===== src/rtl/tc_rn_acc_if.sv =====
// tc_rn_acc_if: beat/result bundle for the tensor-core row accumulator.
//   in_valid/in_first/in_last/in : input beat (NUM_IN signed DW_DATA elements)
//   out_valid/out/out_sat         : per-lane result strobe, values, sticky flags
//   busy/protocol_err             : accumulation status
// master = beat producer / result consumer, slave = accumulator.
interface tc_rn_acc_if #(
   parameter int TILE_M  = 4,
   parameter int TILE_K  = 8,
   parameter int NUM_IN  = 32,
   parameter int DW_DATA = 8,
   parameter int DW_ACC  = 20
) ();
   logic                       in_valid;
   logic                       in_first;
   logic                       in_last;
   logic [NUM_IN*DW_DATA-1:0]  in;
   logic                       out_valid;
   logic [TILE_M*DW_ACC-1:0]   out;
   logic [TILE_M-1:0]          out_sat;
   logic                       busy;
   logic                       protocol_err;

   modport master (
      output in_valid, in_first, in_last, in,
      input  out_valid, out, out_sat, busy, protocol_err
   );

   modport slave (
      input  in_valid, in_first, in_last, in,
      output out_valid, out, out_sat, busy, protocol_err
   );
endinterface


===== src/rtl/tc_rn_acc.sv =====
// tc_rn_acc: TILE_M parallel adder trees, each reducing TILE_K signed elements
// per beat through clog2(TILE_K) registered levels, followed by a per-lane
// accumulator (saturating or wrapping) and a held output register.
// Ports:
//   clk  : clock, rising edge
//   rst  : asynchronous active-high reset
//   bus  : tc_rn_acc_if.slave (beats in, results/status out)
// out_valid pulses L+1 cycles after a last beat is sampled.

// Per-lane datapath: sign-extend, heap-ordered adder tree, accumulator, output reg.
module tc_rn_acc_lane #(
   parameter int TILE_K  = 8,
   parameter int DW_DATA = 8,
   parameter int DW_ACC  = 20,
   parameter int SAT     = 1
) (
   input  logic                           clk,
   input  logic                           rst,
   input  logic [TILE_K-1:0][DW_DATA-1:0] elems,
   input  logic                           acc_en,   // tree root holds a valid beat
   input  logic                           acc_ld,   // that beat opens an accumulation
   input  logic                           out_ld,   // accumulator holds a closed result
   output logic [DW_ACC-1:0]              res,
   output logic                           res_sat
);
   localparam int NN = TILE_K - 1;  // internal (registered) tree nodes
   localparam logic [DW_ACC-1:0] AMAX = {1'b0, {(DW_ACC-1){1'b1}}};
   localparam logic [DW_ACC-1:0] AMIN = {1'b1, {(DW_ACC-1){1'b0}}};

   logic [TILE_K-1:0][DW_ACC-1:0] leaf;
   logic [NN-1:0][DW_ACC-1:0]     node;
   // Heap order: index 0 is the root, children of i are 2i+1 and 2i+2,
   // leaves sit above the internal nodes. Complete tree since TILE_K is 2^L,
   // so every root-to-leaf path crosses exactly L registers.
   logic [2*TILE_K-2:0][DW_ACC-1:0] heap;

   logic [DW_ACC-1:0] acc, base, nxt;
   logic [DW_ACC:0]   sum;
   logic              ovf, sticky;

   always_comb begin
      leaf = '0;
      for (int j = 0; j < TILE_K; j++)
         leaf[j] = {{(DW_ACC-DW_DATA){elems[j][DW_DATA-1]}}, elems[j]};
   end

   assign heap = {leaf, node};

   always_ff @(posedge clk or posedge rst) begin
      if (rst) node <= '0;
      else
         for (int i = 0; i < NN; i++)
            node[i] <= heap[2*i+1] + heap[2*i+2];
   end

   // One guard bit catches signed overflow of acc + tree sum.
   always_comb begin
      base = acc_ld ? '0 : acc;
      sum  = {base[DW_ACC-1], base} + {heap[0][DW_ACC-1], heap[0]};
      ovf  = sum[DW_ACC] ^ sum[DW_ACC-1];
      nxt  = sum[DW_ACC-1:0];
      if (SAT != 0 && ovf) nxt = sum[DW_ACC] ? AMIN : AMAX;
   end

   always_ff @(posedge clk or posedge rst) begin
      if (rst) begin
         acc     <= '0;
         sticky  <= 1'b0;
         res     <= '0;
         res_sat <= 1'b0;
      end else begin
         if (acc_en) begin
            acc    <= nxt;
            // first beat clears the flag before its own overflow is folded in
            sticky <= (sticky & ~acc_ld) | ovf;
         end
         if (out_ld) begin
            res     <= acc;
            res_sat <= sticky;
         end
      end
   end
endmodule

module tc_rn_acc #(
   parameter int TILE_M  = 4,
   parameter int TILE_K  = 8,
   parameter int NUM_IN  = 32,
   parameter int DW_DATA = 8,
   parameter int DW_ACC  = 20,
   parameter int SAT     = 1
) (
   input  logic          clk,
   input  logic          rst,
   tc_rn_acc_if.slave    bus
);
   localparam int L = $clog2(TILE_K);

   if (NUM_IN != TILE_M*TILE_K) begin : g_chk_num
      $error("tc_rn_acc: NUM_IN must equal TILE_M*TILE_K");
   end
   if (TILE_K < 2 || (TILE_K & (TILE_K-1)) != 0) begin : g_chk_k
      $error("tc_rn_acc: TILE_K must be a power of two >= 2");
   end
   if (DW_ACC < DW_DATA + L) begin : g_chk_acc
      $error("tc_rn_acc: DW_ACC too narrow for the tree sum");
   end

   // Beat tags travel alongside the tree; stage s matches tree level s.
   logic [L:1] vld_pipe, fst_pipe, lst_pipe;
   logic       acc_done;   // accumulator now holds a closed result
   logic       eff_first;

   logic [TILE_M-1:0][DW_ACC-1:0] lane_out;
   logic [TILE_M-1:0]             lane_sat;

   // A non-first beat with nothing open is promoted to a first beat.
   assign eff_first = bus.in_first | ~bus.busy;

   always_ff @(posedge clk or posedge rst) begin
      if (rst) begin
         vld_pipe         <= '0;
         fst_pipe         <= '0;
         lst_pipe         <= '0;
         acc_done         <= 1'b0;
         bus.out_valid    <= 1'b0;
         bus.busy         <= 1'b0;
         bus.protocol_err <= 1'b0;
      end else begin
         for (int s = L; s > 1; s--) begin
            vld_pipe[s] <= vld_pipe[s-1];
            fst_pipe[s] <= fst_pipe[s-1];
            lst_pipe[s] <= lst_pipe[s-1];
         end
         vld_pipe[1] <= bus.in_valid;
         fst_pipe[1] <= eff_first;
         lst_pipe[1] <= bus.in_last;

         if (bus.in_valid) begin
            if (bus.in_last)    bus.busy <= 1'b0;
            else if (eff_first) bus.busy <= 1'b1;
         end
         // malformed: first while open, or continuation while idle
         bus.protocol_err <= bus.in_valid & (bus.in_first == bus.busy);

         acc_done      <= vld_pipe[L] & lst_pipe[L];
         bus.out_valid <= acc_done;
      end
   end

   for (genvar g = 0; g < TILE_M; g++) begin : g_lane
      tc_rn_acc_lane #(
         .TILE_K  (TILE_K),
         .DW_DATA (DW_DATA),
         .DW_ACC  (DW_ACC),
         .SAT     (SAT)
      ) u_lane (
         .clk     (clk),
         .rst     (rst),
         .elems   (bus.in[g*TILE_K*DW_DATA +: TILE_K*DW_DATA]),
         .acc_en  (vld_pipe[L]),
         .acc_ld  (fst_pipe[L]),
         .out_ld  (acc_done),
         .res     (lane_out[g]),
         .res_sat (lane_sat[g])
      );
   end

   assign bus.out     = lane_out;
   assign bus.out_sat = lane_sat;
endmodule


===== src/flat_wrapper.sv =====
// flat-port wrapper written by rule: the top's interface ports become plain ports
module tc_rn_acc_flat 
#(
   parameter int TILE_M  = 4,
   parameter int TILE_K  = 8,
   parameter int NUM_IN  = 32,
   parameter int DW_DATA = 8,
   parameter int DW_ACC  = 20,
   parameter int SAT     = 1
)
  (clk, rst, bus_in_valid, bus_in_first, bus_in_last, bus_in, bus_out_valid, bus_out, bus_out_sat, bus_busy, bus_protocol_err);
  tc_rn_acc_if #(.TILE_M(TILE_M), .TILE_K(TILE_K), .NUM_IN(NUM_IN), .DW_DATA(DW_DATA), .DW_ACC(DW_ACC)) bus_i ();
  input  logic clk;
  input  logic rst;
  input wire logic [$bits(bus_i.in_valid)-1:0] bus_in_valid;
  input wire logic [$bits(bus_i.in_first)-1:0] bus_in_first;
  input wire logic [$bits(bus_i.in_last)-1:0] bus_in_last;
  input wire logic [$bits(bus_i.in)-1:0] bus_in;
  output wire logic [$bits(bus_i.out_valid)-1:0] bus_out_valid;
  output wire logic [$bits(bus_i.out)-1:0] bus_out;
  output wire logic [$bits(bus_i.out_sat)-1:0] bus_out_sat;
  output wire logic [$bits(bus_i.busy)-1:0] bus_busy;
  output wire logic [$bits(bus_i.protocol_err)-1:0] bus_protocol_err;
  assign bus_i.in_valid = bus_in_valid;
  assign bus_i.in_first = bus_in_first;
  assign bus_i.in_last = bus_in_last;
  assign bus_i.in = bus_in;
  assign bus_out_valid = bus_i.out_valid;
  assign bus_out = bus_i.out;
  assign bus_out_sat = bus_i.out_sat;
  assign bus_busy = bus_i.busy;
  assign bus_protocol_err = bus_i.protocol_err;
  tc_rn_acc #(.TILE_M(TILE_M), .TILE_K(TILE_K), .NUM_IN(NUM_IN), .DW_DATA(DW_DATA), .DW_ACC(DW_ACC), .SAT(SAT)) u_core (.clk(clk), .rst(rst), .bus(bus_i));
endmodule

===== config.mk =====
export PLATFORM = ihp-sg13g2
export DESIGN_NAME = tc_rn_acc_flat
export DESIGN_NICKNAME = d
export VERILOG_FILES = /design/src/rtl/tc_rn_acc_if.sv /design/src/rtl/tc_rn_acc.sv /design/src/flat_wrapper.sv
export SDC_FILE = /design/constraint.sdc
export NUM_CORES = 1
export LEC_CHECK = 0
export BUFFER_PORTS_ARGS = -buffer_cell sg13g2_buf_2
export CORE_MARGIN = 24
export CORE_UTILIZATION = 25
export CTS_BUF_LIST = sg13g2_buf_16
export DETAILED_ROUTE_END_ITERATION = 8
export GPL_TIMING_DRIVEN = 0
export PLACE_DENSITY = 0.47
export SETUP_SLACK_MARGIN = 0.02
export SYNTH_ARGS = -nofsm -noshare
export SYNTH_HDL_FRONTEND = slang
export SYNTH_HIERARCHICAL = 1
export SYNTH_SLANG_ARGS = --single-unit
export TNS_END_PERCENT = 10

===== constraint.sdc =====
create_clock -name clk -period 2.2 [get_ports clk]
set_input_delay 0.22 -clock clk [delete_from_list [all_inputs] [get_ports clk]]
set_output_delay 0.22 -clock clk [all_outputs]
set_load 0.02 [all_outputs]

==> impl_metrics.yaml, run 1 <==
floorplanning:
  nWellTaps: 0
  die_y_um: 507.2
  die_x_um: 507.2
  die_area_mm2: 0.2573
  core_area_mm2: 0.2081
  fp-row-count: 120
  start_util: 0.2533
  ioPinCount: 348
critical_path:
  critPathRequiredTime_ns: 2.42
  rr_startpoint: "u_core/g_lane[2].u_lane/acc[0]"
  cp_max_fo: 4
  end_kind: "flip-flop"
  worst-setup-path-type: "primary input to flip-flop"
  cp-startpoint: "bus_in[72]"
  cp.arrival_ns: 2.37
  start_kind: "primary input"
finish:
  layout_commonest_cell: "dfrbpq_1"
  final_util: 0.3074
  fin_cells: 4128
  nets: 4382
  syn2layout_area_growth_pct: 21.36
  drive_above_1_share: 0.1495
  layout.cells.most_common_list: "445 x dfrbpq_1, 399 x buf_2, 368 x xnor2_1, 298 x buf_1, 268 x o21ai_1"
  diodes: 0
drt:
  finalWirelength_um: 125500
  viasPerCell: 6.148
  wl_per_cell_um: 30.40
  antenna_left: 0
  drt_pass1_iterations: 4
  vias: 25380
  drt-initial-drc-count: 1167
  drc: 0
clocking:
  clockRootBuffer: "buf_16"
  insertion_delay_ns: 0.35
  clk_pin_slew_worst_paths_ns: 0.03
  clk_path_buf_depth: 3
  cts_num_sinks: 449
  cts-htree-levels: 4
  numCtsBuffers: 74
  cts_tree: "built"
pwr:
  p_per_area_mw_per_mm2: 611.6
  peakVddDrop_uv: 28010
  leakagePower_uw: 9.407
synth:
  avgSynthCellArea_um2: 15.88
  ys_warn_count: 8
  synth.net_count: 3581
  ys_seq_elements: 449
  syn_inst: 3320
  synthFlopType: "dfrbpq_1"
  mappedNetlistArea_mm2: 0.05273
  synthDistinctLibCells: 37
  seq_area_frac_synth: 0.4172
timing:
  timing.final.crit_share: 0.9800
  tightest_slew_ns: 0.4973
  maxSlewViolCount: 0
  drv_fanout: 1
  relSlewSlack: 0.8017
  finClkSkew_ns: 0.009623
  clock.fmax_mhz: 463.8
  whs_ns: 0.09207
  min_period_ns: 2.156
  setup_slack_ns: 0.04390
  finalSetupViolations: 0
  hold_viol: 0
  rsz0062_at_grt: "yes"
global_routing:
  antenna_found_initial: 2
  grt_use_total: 0.06241
  grt_max_degree: 17
  grt_pass1_wl_um: 188700
  grt_overflow: 0
  grt_pass1_vias: 26180
min_path:
  hp-class: "primary input to flip-flop"
  hp-start: "bus_in[240]"
placed_design:
  gp_congestion: 0.5213
  portBuffers: 347
  place_ws_ns: -0.7035
  placed_cells: 3869
  dp_hpwl_um: 98820
job:
  cap_violations: 0
run_status:
  status: "complete, but fails checks"
  violations: "fanout limit"
[worst paths after layout]
path | slack, ns | endpoint | cells past startpoint
worst max-delay path | 0.04 | u_core/g_lane[1].u_lane/heap[68] | 11
worst min-delay path | 0.09 | u_core/g_lane[3].u_lane/heap[120] | 2
worst max register to register | 0.15 | u_core/g_lane[2].u_lane/acc[6] | 16
worst min register to register | 0.19 | u_core/vld_pipe[3] | 0
max in group asynchronous | 0.79 | u_core/g_lane[0].u_lane/res[4] | 6
min in group asynchronous | 0.42 | u_core/vld_pipe[3] | 3
[cell type report]
type,instances,area (um2)
fillers,13780,144200
multi-input cells,2529,27510
flip-flops and latches,449,22000
repair buffers,727,7512
clock buffers,82,3720
plain buffers,214,2544
inverters,126,694.9
clock inverters,1,5.443
[critical path, stage by stage]
cell	delay, ns
dlygate4sd3_1	0.36
buf_2	0.09
a21o_1	0.13
a221oi_1	0.23
o21ai_1	0.12
a21oi_1	0.13
a21oi_1	0.14
o21ai_1	0.29
o21ai_1	0.16
a21oi_1	0.11
dlygate4sd3_1	0.39
[logic make-up after synthesis]
| kind of cell | Yosys count | synth area share |
|---|---|---|
| AOI/OAI and AO/OA | 736 | 0.1460 |
| xor gates and xnor gates | 516 | 0.1421 |
| buffers and inverters | 342 | 0.06160 |
| DFF | 449 | 0.4172 |
| muxes | 101 | 0.03490 |
| and+or+nand+nor | 1176 | 0.1983 |
[per-layer routing]
metal / vias up / routed length [um] / global-route usage
Metal2: 11510 / 63380 / 0.1426
Metal1: 13420 / - / -
Metal5: - / 16 / 0
Metal4: 6 / 2598 / 0.0003045
Metal3: 434 / 59490 / 0.1095
[report_power, final]
group / internal [uW] / switching (uW)
Sequential: 15200 / 1330
Clock: 5410 / 2730
Combinational: 6640 / 7770
[cells in the mapped netlist (all sizes together) (36+ instances only)]
cell	count	share of area
dfrbpq	449	0.42
xnor2	368	0.10
nor2	272	0.038
nand2	268	0.037
o21ai	268	0.046
buf	216	0.048
a21oi	176	0.031
xor2	148	0.041
inv	126	0.013
nor3	120	0.021
a21o	116	0.028
a22oi	104	0.021
mux2	101	0.035
nand3	96	0.017
or2	84	0.014
a221oi	72	0.020
and2	65	0.011
nor2b	56	0.0096
nand4	52	0.011
nor4	36	0.0099
[sequential cells by signal, summed over array words and instances (netlist names), 3 cells and up]
| name | cells |
|---|---|
| u_core/g_lane.u_lane/acc | 80 |
| u_core/g_lane.u_lane/res_sat | 4 |
| u_core/g_lane.u_lane/heap | 268 |
| u_core/g_lane.u_lane/sticky | 4 |
| u_core/fst_pipe | 3 |
| u_core/lst_pipe | 3 |
| u_core/vld_pipe | 3 |
| u_core/g_lane.u_lane/res | 80 |
[metrics by stage]
stage	setup TNS [ns]	cell area [um2]	total power [uW]
5_1_grt	-0.07143	63990	41740
4_1_cts	0	63420	39440
6_report	0	63990	39140
3_5_place_dp	-35.88	57340	30900
2_1_floorplan	-32.62	52730	26620
3_3_place_gp	-447.36	55880	30580
[repair_timing]
item / 4_1_cts / 5_1_grt
setup buffers: 13 / 9
hold buffers: 134 / 22
endpoints found under the hold margin: 71 / 16
gates resized for setup: 13 / 45
endpoints found under the setup margin: 81 / 79
gates cloned: 0 / 0
pin swaps: 1 / 18
Note: power is estimated with default switching activity, not from simulation.
==> inputs of run 2 (changes only) <==
--- a/config.mk
+++ b/config.mk
@@ -11,10 +11,9 @@
 export CTS_BUF_LIST = sg13g2_buf_16
 export DETAILED_ROUTE_END_ITERATION = 8
 export GPL_TIMING_DRIVEN = 0
-export PLACE_DENSITY = 0.47
+export PLACE_DENSITY_LB_ADDON = 0.25
 export SETUP_SLACK_MARGIN = 0.02
 export SYNTH_ARGS = -nofsm -noshare
 export SYNTH_HDL_FRONTEND = slang
-export SYNTH_HIERARCHICAL = 1
 export SYNTH_SLANG_ARGS = --single-unit
 export TNS_END_PERCENT = 10
==> impl_metrics.yaml, run 2 <==
timing:
  clock.fmax_mhz: 475.2
  setup-tns-final_ns: 0
  hold_viol: 0
  rsz0062_at_grt: "yes"
  maxSlewViolCount: 0
  tightest_slew_ns: 0.3994
  drv_fanout: 1
  relSlewSlack: 0.8407
  whs_ns: 0.1144
  finClkSkew_ns: 0.02932
  finalSetupViolations: 0
  timing.final.crit_share: 0.9565
  min_period_ns: 2.104
pwr:
  peakVddDrop_uv: 14800
  p_per_area_mw_per_mm2: 601.0
  power.internal_uw: 26310
  leakagePower_uw: 8.877
  clkPwrFrac: 0.220
  swShare: 0.2851
  power_uw: 36820
  p_switching_uw: 10500
  comb_power_share: 0.337
  pwr-share-seq: 0.444
floorplanning:
  die_area_mm2: 0.2435
  start_util: 0.2518
  fp-row-count: 117
  nWellTaps: 0
  die_x_um: 493.5
  core_area_mm2: 0.1970
  die_y_um: 493.5
  ioPinCount: 348
global_routing:
  grt_pass1_wl_um: 172100
  grt_overflow: 0
  grt_pass1_vias: 23440
  grt_use_total: 0.06199
  antenna_found_initial: 0
  grt_max_degree: 17
finish:
  nets: 4184
  diodes: 0
  largest_register_ffs: 268
  fin_cells: 3930
  drive_above_1_share: 0.1499
  syn2layout_area_growth_pct: 23.50
  layout.cells.most_common_list: "436 x dfrbpq_1, 426 x xnor2_1, 374 x buf_2, 369 x buf_1, 347 x nand2_1"
  final_util: 0.3110
  layout_commonest_cell: "dfrbpq_1"
critical_path:
  worst-setup-path-type: "flip-flop to flip-flop"
  end_kind: "flip-flop"
  start_kind: "flip-flop"
  path_cells: "buf_8 -> and3_2 -> a221oi_1 -> buf_4 -> or4_1 -> a21o_2 -> a221oi_1 -> buf_4 -> buf_8 -> nand3_1 -> buf_4 -> a21oi_2 -> buf_2 -> nor2_2 -> buf_8 -> a22oi_1 -> a21o_1"
  cp_max_fo: 8
  crit_buf_inv: 7
  path_delay_family: "buffers and inverters"
  cp.arrival_ns: 2.32
  critical-path-max-stage-delay_ns: 0.19
  critPathRequiredTime_ns: 2.42
  crit_slowest_cell: "dfrbpq_2"
drt:
  antenna_left: 0
  vias: 23010
  wl_per_cell_um: 30.35
  drc: 0
  viasPerCell: 5.854
  drt_pass1_iterations: 4
  finalWirelength_um: 119300
  drt-initial-drc-count: 975
clocking:
  numCtsBuffers: 74
  cts-htree-levels: 4
  clk_path_buf_depth: 3
  cts_num_sinks: 449
  cts_tree: "built"
  insertion_delay_ns: 0.35
  clk_pin_slew_worst_paths_ns: 0.03
  clockRootBuffer: "buf_16"
synth:
  synth_top_area_cell: "dfrbpq_1"
  ys_warn_count: 1
  yosysTopAreaCellShare: 0.4434
  synthFlopType: "dfrbpq_1"
  seq_area_frac_synth: 0.4434
  synth.most_common_cell: "dfrbpq_1"
  mappedNetlistArea_mm2: 0.04961
  ys_seq_elements: 449
  avgSynthCellArea_um2: 15.73
  ys_top_cells_by_count: "449 x dfrbpq_1, 426 x xnor2_1, 349 x nand2_1, 262 x nor2_1, 247 x o21ai_1"
  synthDistinctLibCells: 38
  synth.net_count: 3415
  syn_inst: 3154
  synthTopCellsByArea: "dfrbpq_1 44%, xnor2_1 12%, nand2_1 5.1%, o21ai_1 4.5%, nor2_1 3.8%"
min_path:
  hp-class: "primary input to flip-flop"
placed_design:
  gp_congestion: 0.5256
  portBuffers: 321
  placed_cells: 3623
  dp_hpwl_um: 94350
run_status:
  violations: "fanout limit"
  status: "complete, but fails checks"
job:
  cap_violations: 0
-- run 2: changes by cell type in the layout (fill, tap and decap cells not counted), moves of 37 or more --
cell / delta
nor3_1: -39
nand2_1: +83
a21o_1: -62
xnor2_1: +58
buf_1: +71
xor2_1: -37
-- run 2: cells by family after synthesis --
family                    count (synthesis)  synth area share
AOI/OAI and AO/OA                       627            0.1289
buffers and inverters                   430           0.06540
xor gates and xnor gates                537            0.1571
and+or+nand+nor                        1016            0.1704
DFF                                     449            0.4434
muxes                                    95           0.03475
-- run 2: final cells by class --
type | instances | area [um2]
Multi-Input combinational cell | 2275 | 24430
Buffer | 282 | 2598
Clock buffer | 82 | 3720
Sequential cell | 449 | 22020
Inverter | 138 | 789.3
Timing Repair Buffer | 703 | 7706
Fill cell | 13010 | 135700
Clock inverter | 1 | 5.443
-- run 2: per-layer routing --
metal / wire, um / GRT usage / up-vias / share of wire
Metal5: 0 / 0 / - / 0
Metal4: 2245 / 0.001038 / 0 / 0.019
Metal3: 55200 / 0.1070 / 324 / 0.46
Metal2: 61830 / 0.1431 / 10340 / 0.52
Metal1: - / - / 12340 / -
-- run 2: final timing paths --
| check | endpoint | start | cells past startpoint | slack [ns] |
|---|---|---|---|---|
| worst max register to register | u_core.g_lane[1].u_lane.acc[14] | u_core.g_lane[1].u_lane.acc[0] | 17 | 0.1 |
| worst max-delay path | u_core.g_lane[1].u_lane.acc[14] | u_core.g_lane[1].u_lane.acc[0] | 17 | 0.1 |
| min in group asynchronous | u_core.g_lane[0].u_lane.res[17] | rst | 4 | 0.44 |
| worst min register to register | u_core.lst_pipe[2] | u_core.lst_pipe[1] | 0 | 0.19 |
| worst min-delay path | u_core.g_lane[1].u_lane.heap[61] | bus_in[64] | 3 | 0.11 |
| max in group asynchronous | u_core.g_lane[2].u_lane.acc[19] | rst | 8 | 0.58 |
-- run 2: stage by stage --
stage	cell area [um2]	setup slack (ns)
after floorplan	49620	0.3062
after global routing	61270	-0.01037
after detailed placement	53610	-2.331
after global placement	52530	-0.5407
final	61270	0.09578
after CTS	59620	-0.01753
-- run 2: repair_timing --
item,CTS,global route
cloned,0,0
setup buffers,9,50
endpoints found under the setup margin,84,81
hold endpoints to repair,59,34
hold buffers,109,66
resized for setup,96,53
pin swaps,11,31
-- run 2: worst register-to-register path, stage delays in order (launching register included) --
cell and delay [ns]:
dfrbpq_2 0.19, buf_8 0.07, and3_2 0.13, a221oi_1 0.04
buf_4 0.10, or4_1 0.19, a21o_2 0.16, a221oi_1 0.18
buf_4 0.14, buf_8 0.08, nand3_1 0.08, buf_4 0.11
a21oi_2 0.10, buf_2 0.12, nor2_2 0.04, buf_8 0.10
a22oi_1 0.07, a21o_1 0.08
-- run 2: power groups by stage --
stage                     registers, uW  logic (uW)  clock network [uW]
after floorplan                   16400        8400                   0
after global placement            16500       11700                   0
after detailed placement          16400       12000                   0
after CTS                         16400       12300                8260
after global routing              16600       13900                8580
final                             16300       12400                8090
